### src/rtl/pin_chain_pkg.sv
// Shared types and the chain test pattern table for the loopback pin-chain tester.
package pin_chain_pkg;

    localparam int N_PINS = 17;
    localparam int STEP_W = 6;

    typedef enum logic [2:0] {
        IDLE,
        APPLY,
        SETTLE,
        CHECK,
        DONE
    } state_t;

    // 0: zeros, 1..N: walking one, N+1: ones, N+2..2N+1: walking zero.
    function automatic logic [N_PINS-1:0] pattern(input logic [STEP_W-1:0] step);
        logic [N_PINS-1:0] one;
        int s;
        one = N_PINS'(1);
        s = int'(step);
        if (s == 0) return '0;
        if (s <= N_PINS) return one << (s - 1);
        if (s == N_PINS + 1) return '1;
        return ~(one << (s - N_PINS - 2));
    endfunction

endpackage

### src/rtl/pin_sync.sv
// Two-flop synchronizer for asynchronous inputs, synchronous active-high reset to 0.
module pin_sync #(
    parameter int WIDTH = 1
) (
    input  logic             clk,
    input  logic             rst,
    input  logic [WIDTH-1:0] d,
    output logic [WIDTH-1:0] q
);

    logic [WIDTH-1:0] meta_q, meta_d;
    logic [WIDTH-1:0] sync_q, sync_d;

    always_comb begin
        meta_d = d;
        sync_d = meta_q;
    end

    always_ff @(posedge clk) begin
        if (rst) begin
            meta_q <= '0;
            sync_q <= '0;
        end else begin
            meta_q <= meta_d;
            sync_q <= sync_d;
        end
    end

    assign q = sync_q;

endmodule

### src/rtl/pin_chain_tester.sv
// Loopback pin-chain self-test: drives each pattern, waits for the synchronized
// echo to settle, accumulates a per-link fault mask and reports status on the RGB LED.
module pin_chain_tester
    import pin_chain_pkg::*;
#(
    parameter int SETTLE_CYCLES = 4
) (
    input  logic              clk,
    input  logic              rst,
    input  logic              start,
    input  logic              high_z,
    input  logic [N_PINS-1:0] chain_in,
    output logic [N_PINS-1:0] chain_out,
    output logic              drive_en,
    output logic              busy,
    output logic              done,
    output logic              pass,
    output logic              aborted,
    output logic [N_PINS-1:0] fail_mask,
    output logic              led_r,
    output logic              led_g,
    output logic              led_b
);

    localparam int CNT_W = (SETTLE_CYCLES > 2) ? $clog2(SETTLE_CYCLES) : 1;
    localparam logic [STEP_W-1:0] LAST_STEP   = STEP_W'(2 * N_PINS + 1);
    localparam logic [CNT_W-1:0]  SETTLE_LAST = CNT_W'(SETTLE_CYCLES - 2);

    state_t              state_q, state_d;
    logic [STEP_W-1:0]   step_q, step_d;
    logic [CNT_W-1:0]    cnt_q, cnt_d;
    logic [N_PINS-1:0]   chain_out_q, chain_out_d;
    logic                drive_en_q, drive_en_d;
    logic                done_q, done_d;
    logic                pass_q, pass_d;
    logic                aborted_q, aborted_d;
    logic [N_PINS-1:0]   fail_mask_q, fail_mask_d;
    logic                start_prev_q, start_prev_d;

    logic [N_PINS-1:0]   sync_in;
    logic [0:0]          start_s;
    logic                start_edge;
    logic [N_PINS-1:0]   pat_cur;
    logic                run_next;

    pin_sync #(.WIDTH(N_PINS)) u_sync_in (
        .clk (clk),
        .rst (rst),
        .d   (chain_in),
        .q   (sync_in)
    );

    pin_sync #(.WIDTH(1)) u_sync_start (
        .clk (clk),
        .rst (rst),
        .d   (start),
        .q   (start_s)
    );

    assign start_edge = start_s[0] & ~start_prev_q;
    assign pat_cur    = pattern(step_q);

    always_comb begin
        state_d      = state_q;
        step_d       = step_q;
        cnt_d        = cnt_q;
        done_d       = done_q;
        pass_d       = pass_q;
        aborted_d    = aborted_q;
        fail_mask_d  = fail_mask_q;
        start_prev_d = start_s[0];

        case (state_q)
            IDLE: begin
                if (start_edge && !high_z) begin
                    done_d      = 1'b0;
                    aborted_d   = 1'b0;
                    pass_d      = 1'b0;
                    fail_mask_d = '0;
                    step_d      = '0;
                    state_d     = APPLY;
                end
            end
            APPLY: begin
                cnt_d   = '0;
                state_d = SETTLE;
            end
            SETTLE: begin
                if (cnt_q == SETTLE_LAST) state_d = CHECK;
                else                      cnt_d   = cnt_q + CNT_W'(1);
            end
            CHECK: begin
                fail_mask_d = fail_mask_q | (sync_in ^ pat_cur);
                if (step_q == LAST_STEP) begin
                    done_d  = 1'b1;
                    pass_d  = (fail_mask_d == '0);
                    state_d = DONE;
                end else begin
                    step_d  = step_q + STEP_W'(1);
                    state_d = APPLY;
                end
            end
            DONE:    state_d = IDLE;
            default: state_d = IDLE;
        endcase

        // Tristate request kills any run; the partial mask is kept for debug.
        if (high_z && state_q != IDLE) begin
            state_d   = IDLE;
            aborted_d = 1'b1;
            done_d    = 1'b0;
            pass_d    = pass_q;
        end

        // Pattern is registered so it reaches the pads together with the APPLY state.
        run_next    = (state_d == APPLY) || (state_d == SETTLE) || (state_d == CHECK);
        drive_en_d  = run_next;
        chain_out_d = run_next ? pattern(step_d) : '0;
    end

    always_ff @(posedge clk) begin
        if (rst) begin
            state_q      <= IDLE;
            step_q       <= '0;
            cnt_q        <= '0;
            chain_out_q  <= '0;
            drive_en_q   <= 1'b0;
            done_q       <= 1'b0;
            pass_q       <= 1'b0;
            aborted_q    <= 1'b0;
            fail_mask_q  <= '0;
            start_prev_q <= 1'b0;
        end else begin
            state_q      <= state_d;
            step_q       <= step_d;
            cnt_q        <= cnt_d;
            chain_out_q  <= chain_out_d;
            drive_en_q   <= drive_en_d;
            done_q       <= done_d;
            pass_q       <= pass_d;
            aborted_q    <= aborted_d;
            fail_mask_q  <= fail_mask_d;
            start_prev_q <= start_prev_d;
        end
    end

    always_comb begin
        led_r = 1'b0;
        led_g = 1'b0;
        led_b = 1'b0;
        if (aborted_q) begin
            led_r = 1'b1;
            led_g = 1'b1;
        end else if (busy) begin
            led_b = 1'b1;
        end else if (done_q) begin
            if (pass_q) led_g = 1'b1;
            else        led_r = 1'b1;
        end
    end

    assign busy      = (state_q == APPLY) || (state_q == SETTLE) || (state_q == CHECK);
    assign chain_out = chain_out_q;
    assign drive_en  = drive_en_q;
    assign done      = done_q;
    assign pass      = pass_q;
    assign aborted   = aborted_q;
    assign fail_mask = fail_mask_q;

endmodule

### config.mk
export PLATFORM = asap7
export DESIGN_NAME = pin_chain_tester
export DESIGN_NICKNAME = d
export VERILOG_FILES = /design/src/rtl/pin_chain_pkg.sv /design/src/rtl/pin_sync.sv /design/src/rtl/pin_chain_tester.sv
export SDC_FILE = /design/constraint.sdc
export NUM_CORES = 1
export LEC_CHECK = 0
export BUFFER_PORTS_ARGS = -buffer_cell BUFx2_ASAP7_75t_R
export CORE_UTILIZATION = 27
export CORNER = BC
export CTS_CLUSTER_SIZE = 12
export DETAILED_ROUTE_END_ITERATION = 12
export SYNTH_ARGS = -nofsm -noshare
export SYNTH_HDL_FRONTEND = slang
export SYNTH_SLANG_ARGS = --single-unit
export TNS_END_PERCENT = 1
### constraint.sdc
# times in ps, capacitances in fF
create_clock -name clk -period 640 [get_ports clk]
set_input_delay 32 -clock clk [delete_from_list [all_inputs] [get_ports clk]]
set_output_delay 32 -clock clk [all_outputs]
set_load 2 [all_outputs]
==> metrics.yaml, run 1 <==
drtIter0Drc: 144
die_w_um: 18.3
grt_overflow: 0
syn_area_um2: 71.4
antenna_left: 0
syn_area_per_cell_um2: 0.124
gr-usage-all-layers_pct: 5.59
switching_share_pct: 25.4
final_nets: 666
fin_skew_ps: 4.20
diodes: 0
cts_made_buffers: 9
start_util_pct: 27.7
wl_m3_um: 728
r2r_end: "pass$_SDFFE_PP0P_"
grt_pass1_vias: 4786
drt_drc_violations_left: 0
ir_drop_mv: 1.52
wl_m4_um: 136
finalCritPeriodShare_pct: 76.4
synth_common_cells: "DFFHQNx1, INVx1, NOR2x1"
fin_crit_ps: 489
hp-start: "start"
dp_hpwl_um: 1070
cts_sinks: 86
p_int_uw: 283
grt_pass1_wl_um: 2440
path_clk_slew_ps: 22
clock-root-buffer: "BUFx4"
synth_cell_types: 36
setup_violations: 0
post-cts-setup-buffers: 0
powerDensity_mw_per_mm2: 4670
tightest_slew_ps: 171
r2r_start: "step_q[0]$_SDFF_PP0_"
dpl_cell_area_um2: 76.2
cp_max_fo: 21
ios: 63
wl_m2_um: 654
ys_seq_elements: 86
clkPwrFrac_pct: 38.7
finalMaxSlewViolations: 0
yosysTopAreaCellShare_pct: 35.1
cts_tree: "built"
reg2reg_depth: 12
hold_viol_final: 0
gp_congestion: 0.571
r2r_slack_ps: 151
hold_path_end: "u_sync_start.meta_q$_SDFF_PP0_"
place.port_buffers: 62
routed_via_density: 7.00
top_layer: "M5"
cts_buffer_depth: 2
routedWlPerCell_um: 2.04
fillerInstances: 1217
fmax_mhz: 2040
coreArea_um2: 258
vias: 5370
endpoint_kind: "flop"
yosys_warnings: 1
synth_cells: 574
first_pass_iters: 4
worstPathArrival_ps: 533
p_sw_uw: 96.5
worstSetupStartpointType: "flop"
required_ps: 684
layout-area-overhead-vs-synth_pct: 13.6
multiInputGateArea_um2: 40.4
h-tree-depth: 3
clock_latency_ps: 52
p_leak_nw: 52.6
crit_type: "reg2reg"
drt-total-wl_um: 1560
synth.largest_area_cell: "DFFHQNx1"
synth_seq_area_share_pct: 35.1
finalSetupTns_ps: 0
drive_gt1_share_pct: 34.8
cts_hold_buf: 20
grt_setup_unrepaired: "no"
regArea_um2: 25.1
ctsResizeCount: 0
rows: 59
grt_max_degree: 40
hold_class: "in2reg"
ys_top_cells_by_area: "DFFHQNx1, NOR2x1, AND2x2"
status: "finished clean"
maxCapViolations: 0
seqPwrFrac_pct: 54.6
design_area_um2: 81.2
combPwrFrac_pct: 6.7
ys.flop_type: "DFFHQNx1"
slew_headroom_pct: 46.6
die_y_um: 18.3
synth_most_common_cell: "DFFHQNx1"
hold_depth: 3
synthesis.nets: 596
async_flop_share_pct: 0
die_area_um2: 334
-- state kept, by name, summed over array words and instances, names as in the netlist, 2 cells and up --
name / count
fail_mask: 17
u_sync_in.q: 17
u_sync_in.meta_q: 17
step_q: 6
chain_out: 17
cnt_q: 2
state_q: 3
-- power by group through the flow --
stage                     registers [mW]  logic (mW)  clock network (mW)
after CTS                          0.207      0.0237               0.149
after floorplan                    0.215      0.0171                   0
after detailed placement           0.215      0.0211                   0
final                              0.207      0.0255               0.147
after global routing               0.207      0.0269               0.156
after global placement             0.215      0.0210                   0
-- critical path, stage by stage (launching register included) --
cell and delay [ps]:
DFFHQNx1 89, INVx1 45, AND2x2 34, OA211x2 26, FAx1 72, NOR2x1 32
AND5x1 35, AOI211x1 10, XOR2x2 29, AND5x1 29, AND5x1 29, AND5x1 31
OA21x2 16
-- cells in the final DEF (no fill, tap or decap), types with 2 or more instances in the layout --
cell and instances:
BUFx2 98, DFFHQNx1 86, INVx1 61, NOR2x1 49, AND2x2 48, OR3x1 38, OA21x2 32, AO21x1 28
OR4x1 28, AND4x1 23, NAND2x1 21, AO32x1 21, AND3x1 19, AND5x1 10, BUFx4 9, OA211x2 8
OAI21x1 7, AOI21x1 7, NOR3x1 5, AO221x1 5, XNOR2x2 5, XOR2x2 5, AOI211x1 5, OR2x2 3
OA31x2 3, OR5x1 3, NAND3x1 3, AO21x2 2, AO31x2 2, AO211x2 2, AO22x1 2, INVx5 2
-- how the worst max path moves through the flow --
stage	from	to	slack, ps	cells past startpoint
2_1_floorplan	step_q[1]$_SDFF_PP0_	pass$_SDFFE_PP0P_	229	13
3_3_place_gp	step_q[0]$_SDFF_PP0_	pass$_SDFFE_PP0P_	164	12
3_5_place_dp	step_q[0]$_SDFF_PP0_	pass$_SDFFE_PP0P_	157	12
4_1_cts	step_q[0]$_SDFF_PP0_	pass$_SDFFE_PP0P_	158	12
5_1_grt	step_q[0]$_SDFF_PP0_	pass$_SDFFE_PP0P_	140	12
6_report	step_q[0]$_SDFF_PP0_	pass$_SDFFE_PP0P_	151	12
-- routing by layer --
| metal | global-route usage, % | up-vias |
|---|---|---|
| M1 | - | 2172 |
| M2 | 13.5 | 2840 |
| M3 | 10.5 | 311 |
| M4 | 1.83 | 47 |
| M5 | 1.55 | 0 |
| M6 | 0 | 0 |
| M7 | 0 | - |
-- cell type report --
type,count,share of cell area (%)
multi-input cells,388,49.8
flip-flops and latches,86,30.9
repair buffers,98,8.82
well taps,118,4.24
inverters,61,3.29
clock buffers,11,1.76
clock inverters,5,1.22
-- logic make-up after synthesis --
kind of cell	count (synthesis)	share of synthesized area, %
buffers and inverters	100	8.33
adders and majority gates	1	0.286
xor gates and xnor gates	10	2.25
and+or+nand+nor	252	33.6
AOI/OAI and AO/OA	125	20.4
DFF	86	35.1
-- per-stage QoR --
stage / std cells / util (%) / power [mW] / worst slack, ps / hold slack [ps]
2_1_floorplan: 574 / - / 0.232 / 229 / 32.8
3_3_place_gp: 716 / 29.5 / 0.236 / 164 / 32.9
3_5_place_dp: 716 / 29.5 / 0.236 / 157 / 33.1
4_1_cts: 752 / 31.0 / 0.380 / 158 / 0.0950
5_1_grt: 767 / 31.4 / 0.390 / 140 / 0.180
6_report: 767 / 31.4 / 0.379 / 151 / 2.64
No activity file was read; power rests on OpenSTA's default activity.
==> inputs of run 2 (changes only) <==
Clock period 640 ps to 390 ps, I/O delays scaled along.
==> run 2 against run 1 <==
Register-to-register slack got worse by 120 ps. Combinational power increased by 82%. Setup slack got worse by 120 ps. Cell area increased by 4.1%. Final cell count increased by 4.8%. Critical path depth unchanged. Routed wire length increased by 2.1%. Die area unchanged. Fmax increased by 37%. Critical endpoint unchanged. Largest power group unchanged.
==> metrics.yaml, run 2 (synthesized netlist as in run 1, its figures left out) <==
status: "finished clean"
ios: 63  # unchanged
grt_overflow: 0  # unchanged
die_area_um2: 334  # unchanged
rows: 59  # unchanged
worstPathArrival_ps: 400  # -133 ps
hold_class: "in2reg"
finalCritPeriodShare_pct: 91.6  # +15 points
fin_crit_ps: 357  # -132 ps
worstSetupStartpointType: "flop"
ir_drop_mv: 2.22  # +46%
first_pass_iters: 4  # unchanged
design_area_um2: 84.5  # +4.1%
drive_gt1_share_pct: 38.6  # +3.8 points
routedWlPerCell_um: 1.98  # -2.6%
routed_via_density: 6.97  # -0.50%
endpoint_kind: "flop"
coreArea_um2: 258  # unchanged
setup_violations: 0  # unchanged
path_clk_slew_ps: 22  # about the same
vias: 5601  # +4.3%
tightest_slew_ps: 128  # -43.0 ps
cts_buffer_depth: 2  # unchanged
grt_pass1_vias: 4984  # +4.1%
finalMaxSlewViolations: 0  # unchanged
diodes: 0  # unchanged
fmax_mhz: 2800  # +37%
clock-root-buffer: "BUFx4"
finalSetupTns_ps: 0  # unchanged
gr-usage-all-layers_pct: 5.74  # +0.15 points
cts_tree: "built"
clock_latency_ps: 52  # about the same
cp_cell_sequence: "INVx2, AND2x4, OA211x2, FAx1, BUFx3, OR5x1, AO32x1, XOR2x2, OA211x2, AND5x1, AND5x1, OA21x2"
p_leak_nw: 56.0  # +6.5%
antenna_left: 0  # unchanged
slew_headroom_pct: 60.0  # +13 points
drt_drc_violations_left: 0  # unchanged
cts_sinks: 86  # unchanged
hold_viol_final: 0  # unchanged
place_ws_ps: 33.8  # -123 ps
final_nets: 703  # +5.6%
maxCapViolations: 0  # unchanged
critPathMaxStageDelay_ps: 56  # -33 ps
grt_pass1_wl_um: 2510  # +2.9%
ctsResizeCount: 0  # unchanged
layout_commonest_cell: "BUFx2"
dpl_cell_area_um2: 77.9  # +2.2%
layout-area-overhead-vs-synth_pct: 18.3
hold_ws_ps: 2.04  # -0.598 ps
final_core_util_pct: 32.7  # +1.3 points
grt_max_degree: 38  # -5.0%
cp_max_fo: 5  # -76%
start_util_pct: 27.7  # unchanged
fin_skew_ps: 4.25  # +0.0423 ps
die_w_um: 18.3  # unchanged
die_y_um: 18.3  # unchanged
grt_setup_unrepaired: "no"
powerDensity_mw_per_mm2: 7390  # +58%
crit_type: "reg2reg"
gp_congestion: 0.573  # +0.44%
required_ps: 433  # -251 ps
dp_hpwl_um: 1130  # +5.7%
setup_slack_ps: 32.8  # -118 ps
critical_path.top_delay_family: "simple AND/OR/NAND/NOR gates"
crit_buf_inv: 2  # +1
drt-total-wl_um: 1600  # +2.1%
place.port_buffers: 62  # unchanged
h-tree-depth: 3  # unchanged
layout_common_cells: "BUFx2, DFFHQNx1, INVx1"
cts_made_buffers: 9  # unchanged
drtIter0Drc: 107  # -26%
crit_slowest_cell: "DFFHQNx1"
## run 2: cell types whose count changed in the layout (fill, tap and decap cells not counted), moves of 2 or more
cell    previous run  this run
AND2x4             0         3
AND2x2            48        45
BUFx3              1        18
BUFx2             98       118
INVx1             61        59
INVx5              2         0
INVx2              0         2
## run 2: worst register-to-register path, stage by stage, from the launching register on
cell and delay, ps:
DFFHQNx1 56, INVx2 11, AND2x4 17, OA211x2 26, FAx1 44, BUFx3 24, OR5x1 28, AO32x1 25
XOR2x2 26, OA211x2 20, AND5x1 29, AND5x1 28, OA21x2 17
## run 2: worst paths after layout
kind | start | to | slack (ps) | cells after the start
max | step_q[1]$_SDFF_PP0_ | pass$_SDFFE_PP0P_ | 33 | 12
min | start | u_sync_start.meta_q$_SDFF_PP0_ | 2 | 4
max reg2reg | step_q[1]$_SDFF_PP0_ | pass$_SDFFE_PP0P_ | 33 | 12
min reg2reg | u_sync_start.meta_q$_SDFF_PP0_ | u_sync_start.q$_SDFF_PP0_ | 32 | 1
## run 2: per-layer routing
metal	vias to the layer above	track usage (%)	wire [um]
M7	-	0	0
M6	0	0	0
M5	0	1.26	29
M4	31	1.99	142
M3	341	11.1	758
M2	2983	13.6	664
M1	2246	-	-
## run 2: through the flow
stage / power (mW) / cells
2_1_floorplan: 0.380 / 574
6_report: 0.624 / 804
5_1_grt: 0.641 / 804
4_1_cts: 0.628 / 802
3_5_place_dp: 0.388 / 733
3_3_place_gp: 0.388 / 733
## run 2: cell type report
| cell class | count | area [um2] |
|---|---|---|
| Fill cell | 1217 | 174 |
| Multi-Input combinational cell | 388 | 40.6 |
| Inverter | 61 | 2.70 |
| Timing Repair Buffer | 135 | 10.1 |
| Clock buffer | 11 | 1.43 |
| Clock inverter | 5 | 1.18 |
| Tap cell | 118 | 3.44 |
| Sequential cell | 86 | 25.1 |
## run 2: timing repair
action | CTS | global route
hold buffers | 53 | 2
hold endpoints to repair | 21 | 2
setup buffers | 0 | 0
## run 2: power by group
part	leakage (nW)	internal, mW	switching, mW
logic	40.3	0.0271	0.0193
registers	14.0	0.336	0.00419
clock network	1.64	0.104	0.134
total	56.0	0.467	0.157
==> inputs of run 3 (changes only) <==
Settings changed: CORE_MARGIN set to 0.75, REMOVE_ABC_BUFFERS set to 1.
==> run 3 against run 2 <==
Worst hold slack improved by 0.73 ps. Final cell count up 1.2%. Utilization fell by 0.40 points. Register-to-register slack got worse by 21 ps. Clock power is 13% higher. Count of clock-buffer cells in the layout is the same. Non-clock buffer count rose by 8. Sequential power is essentially flat. First-iteration DRC count shrank 3.7%. Clock skew decreased by 0.16 ps. Routed wire length down 0.82%. Die area down 5.4%.
==> metrics.yaml, run 3 (synthesized netlist as in run 1, its figures left out) <==
antenna_left: 0  # unchanged
clock_latency_ps: 51  # about the same
routedWlPerCell_um: 1.94  # -2.0%
first_pass_iters: 4  # unchanged
status: "finished clean"
drtIter0Drc: 103  # -3.7%
cp_max_fo: 6  # +1
die_area_um2: 316  # -5.4%
grt_setup_unrepaired: "no"
vias: 5708  # +1.9%
die_w_um: 17.8  # -2.7%
hold_ws_ps: 2.77  # +0.727 ps
diodes: 0  # unchanged
path_clk_slew_ps: 23  # about the same
reg2reg_depth: 12  # unchanged
regArea_um2: 25.1  # unchanged
ir_drop_mv: 3.36  # +51%
worstSetupStartpointType: "flop"
finalCritPeriodShare_pct: 96.9  # +5.3 points
ios: 63  # unchanged
fillerInstances: 1262  # +3.7%
worstPathArrival_ps: 422  # +22 ps
gp_congestion: 0.580  # +1.2%
powerDensity_mw_per_mm2: 7680  # +4.0%
grt_overflow: 0  # unchanged
drive_gt1_share_pct: 39.0  # +0.42 points
cts_buffer_depth: 2  # unchanged
setup_violations: 0  # unchanged
layout_common_cells: "BUFx2, DFFHQNx1, INVx1"
hold_class: "in2reg"
h-tree-depth: 3  # unchanged
ctsResizeCount: 0  # unchanged
routed_via_density: 7.01  # +0.66%
required_ps: 434  # about the same
maxCapViolations: 0  # unchanged
cts_sinks: 86  # unchanged
fin_skew_ps: 4.09  # -0.156 ps
drt_drc_violations_left: 0  # unchanged
dp_hpwl_um: 1130  # +0.28%
clock-root-buffer: "BUFx4"
drt-total-wl_um: 1580  # -0.82%
final_cells: 814  # +1.2%
place.port_buffers: 62  # unchanged
gr-usage-all-layers_pct: 6.03  # +0.29 points
crit_type: "reg2reg"
rows: 60  # +1.7%
p_leak_nw: 57.1  # +2.0%
layout_commonest_cell: "BUFx2"
start_util_pct: 27.1  # -0.55 points
cts_tree: "built"
grt_pass1_wl_um: 2480  # -1.1%
die_y_um: 17.8  # -2.7%
grt_pass1_vias: 5009  # +0.50%
final_nets: 711  # +1.1%
layout-area-overhead-vs-synth_pct: 19.3
coreArea_um2: 263  # +2.0%
slew_headroom_pct: 59.1  # -0.87 points
hold_viol_final: 0  # unchanged
dp.cells: 741  # +1.1%
grt_max_degree: 38  # unchanged
endpoint_kind: "flop"
finalMaxSlewViolations: 0  # unchanged
cts_made_buffers: 9  # unchanged
tightest_slew_ps: 131  # +2.79 ps
fmax_mhz: 2650  # -5.5%
multiInputGateArea_um2: 40.4  # -0.43%
r2r_slack_ps: 12  # -21 ps
fin_crit_ps: 378  # +20.6 ps
hold_depth: 4  # unchanged
run 3: report_power, final:
group | internal [mW] | switching [mW] | total (mW) | leakage (nW)
clock network | 0.134 | 0.134 | 0.268 | 2.00
logic | 0.0272 | 0.0195 | 0.0467 | 41.1
registers | 0.336 | 0.00398 | 0.340 | 14.0
run 3: final cells by class:
class                           count  area share [%]
Sequential cell                    86            29.4
Clock inverter                      5            1.10
Inverter                           61            3.13
Clock buffer                       11            2.11
Multi-Input combinational cell    388            47.4
Timing Repair Buffer              143            12.7
Tap cell                          120            4.11
run 3: final timing paths:
kind	from	endpoint
setup / recovery	step_q[0]$_SDFF_PP0_	pass$_SDFFE_PP0P_
hold / removal	chain_in[1]	u_sync_in.meta_q[1]$_SDFF_PP0_
setup reg to reg	step_q[0]$_SDFF_PP0_	pass$_SDFFE_PP0P_
hold reg to reg	u_sync_in.meta_q[4]$_SDFF_PP0_	u_sync_in.q[4]$_SDFF_PP0_
run 3: worst max-delay path, cell delays in order, from the launching register on:
cell	delay, ps
DFFHQNx1	52
INVx1	12
AND2x2	18
OA211x2	25
FAx1	56
NOR2x1	26
AND5x1	34
AOI211x1	10
XOR2x2	29
AND5x1	30
AND5x1	30
AND5x1	31
OA21x2	16
run 3: metrics by stage:
stage          power [mW]  setup slack, ps  instance area (um2)  setup TNS [ps]  utilization [%]
5_1_grt             0.671             4.23                 85.2               0             32.3
3_5_place_dp        0.388             10.7                 78.3               0             29.7
3_3_place_gp        0.388             15.6                 78.3               0             29.7
2_1_floorplan       0.375            -59.9                 68.1           -67.1                -
4_1_cts             0.655             13.0                 83.7               0             31.8
6_report            0.654             12.2                 85.2               0             32.3
run 3: what timing repair did:
item,CTS,global route
hold buffers,38,17
setup buffers,0,2
setup endpoints to repair,0,1
hold endpoints to repair,20,17
run 3: per-layer routing:
metal	up-vias	track usage [%]	routed length (um)
M1	2262	-	-
M2	3087	14.3	650
M3	317	11.8	770
M4	42	2.05	136
M5	0	1.33	24
M6	0	0	0
M7	-	0	0
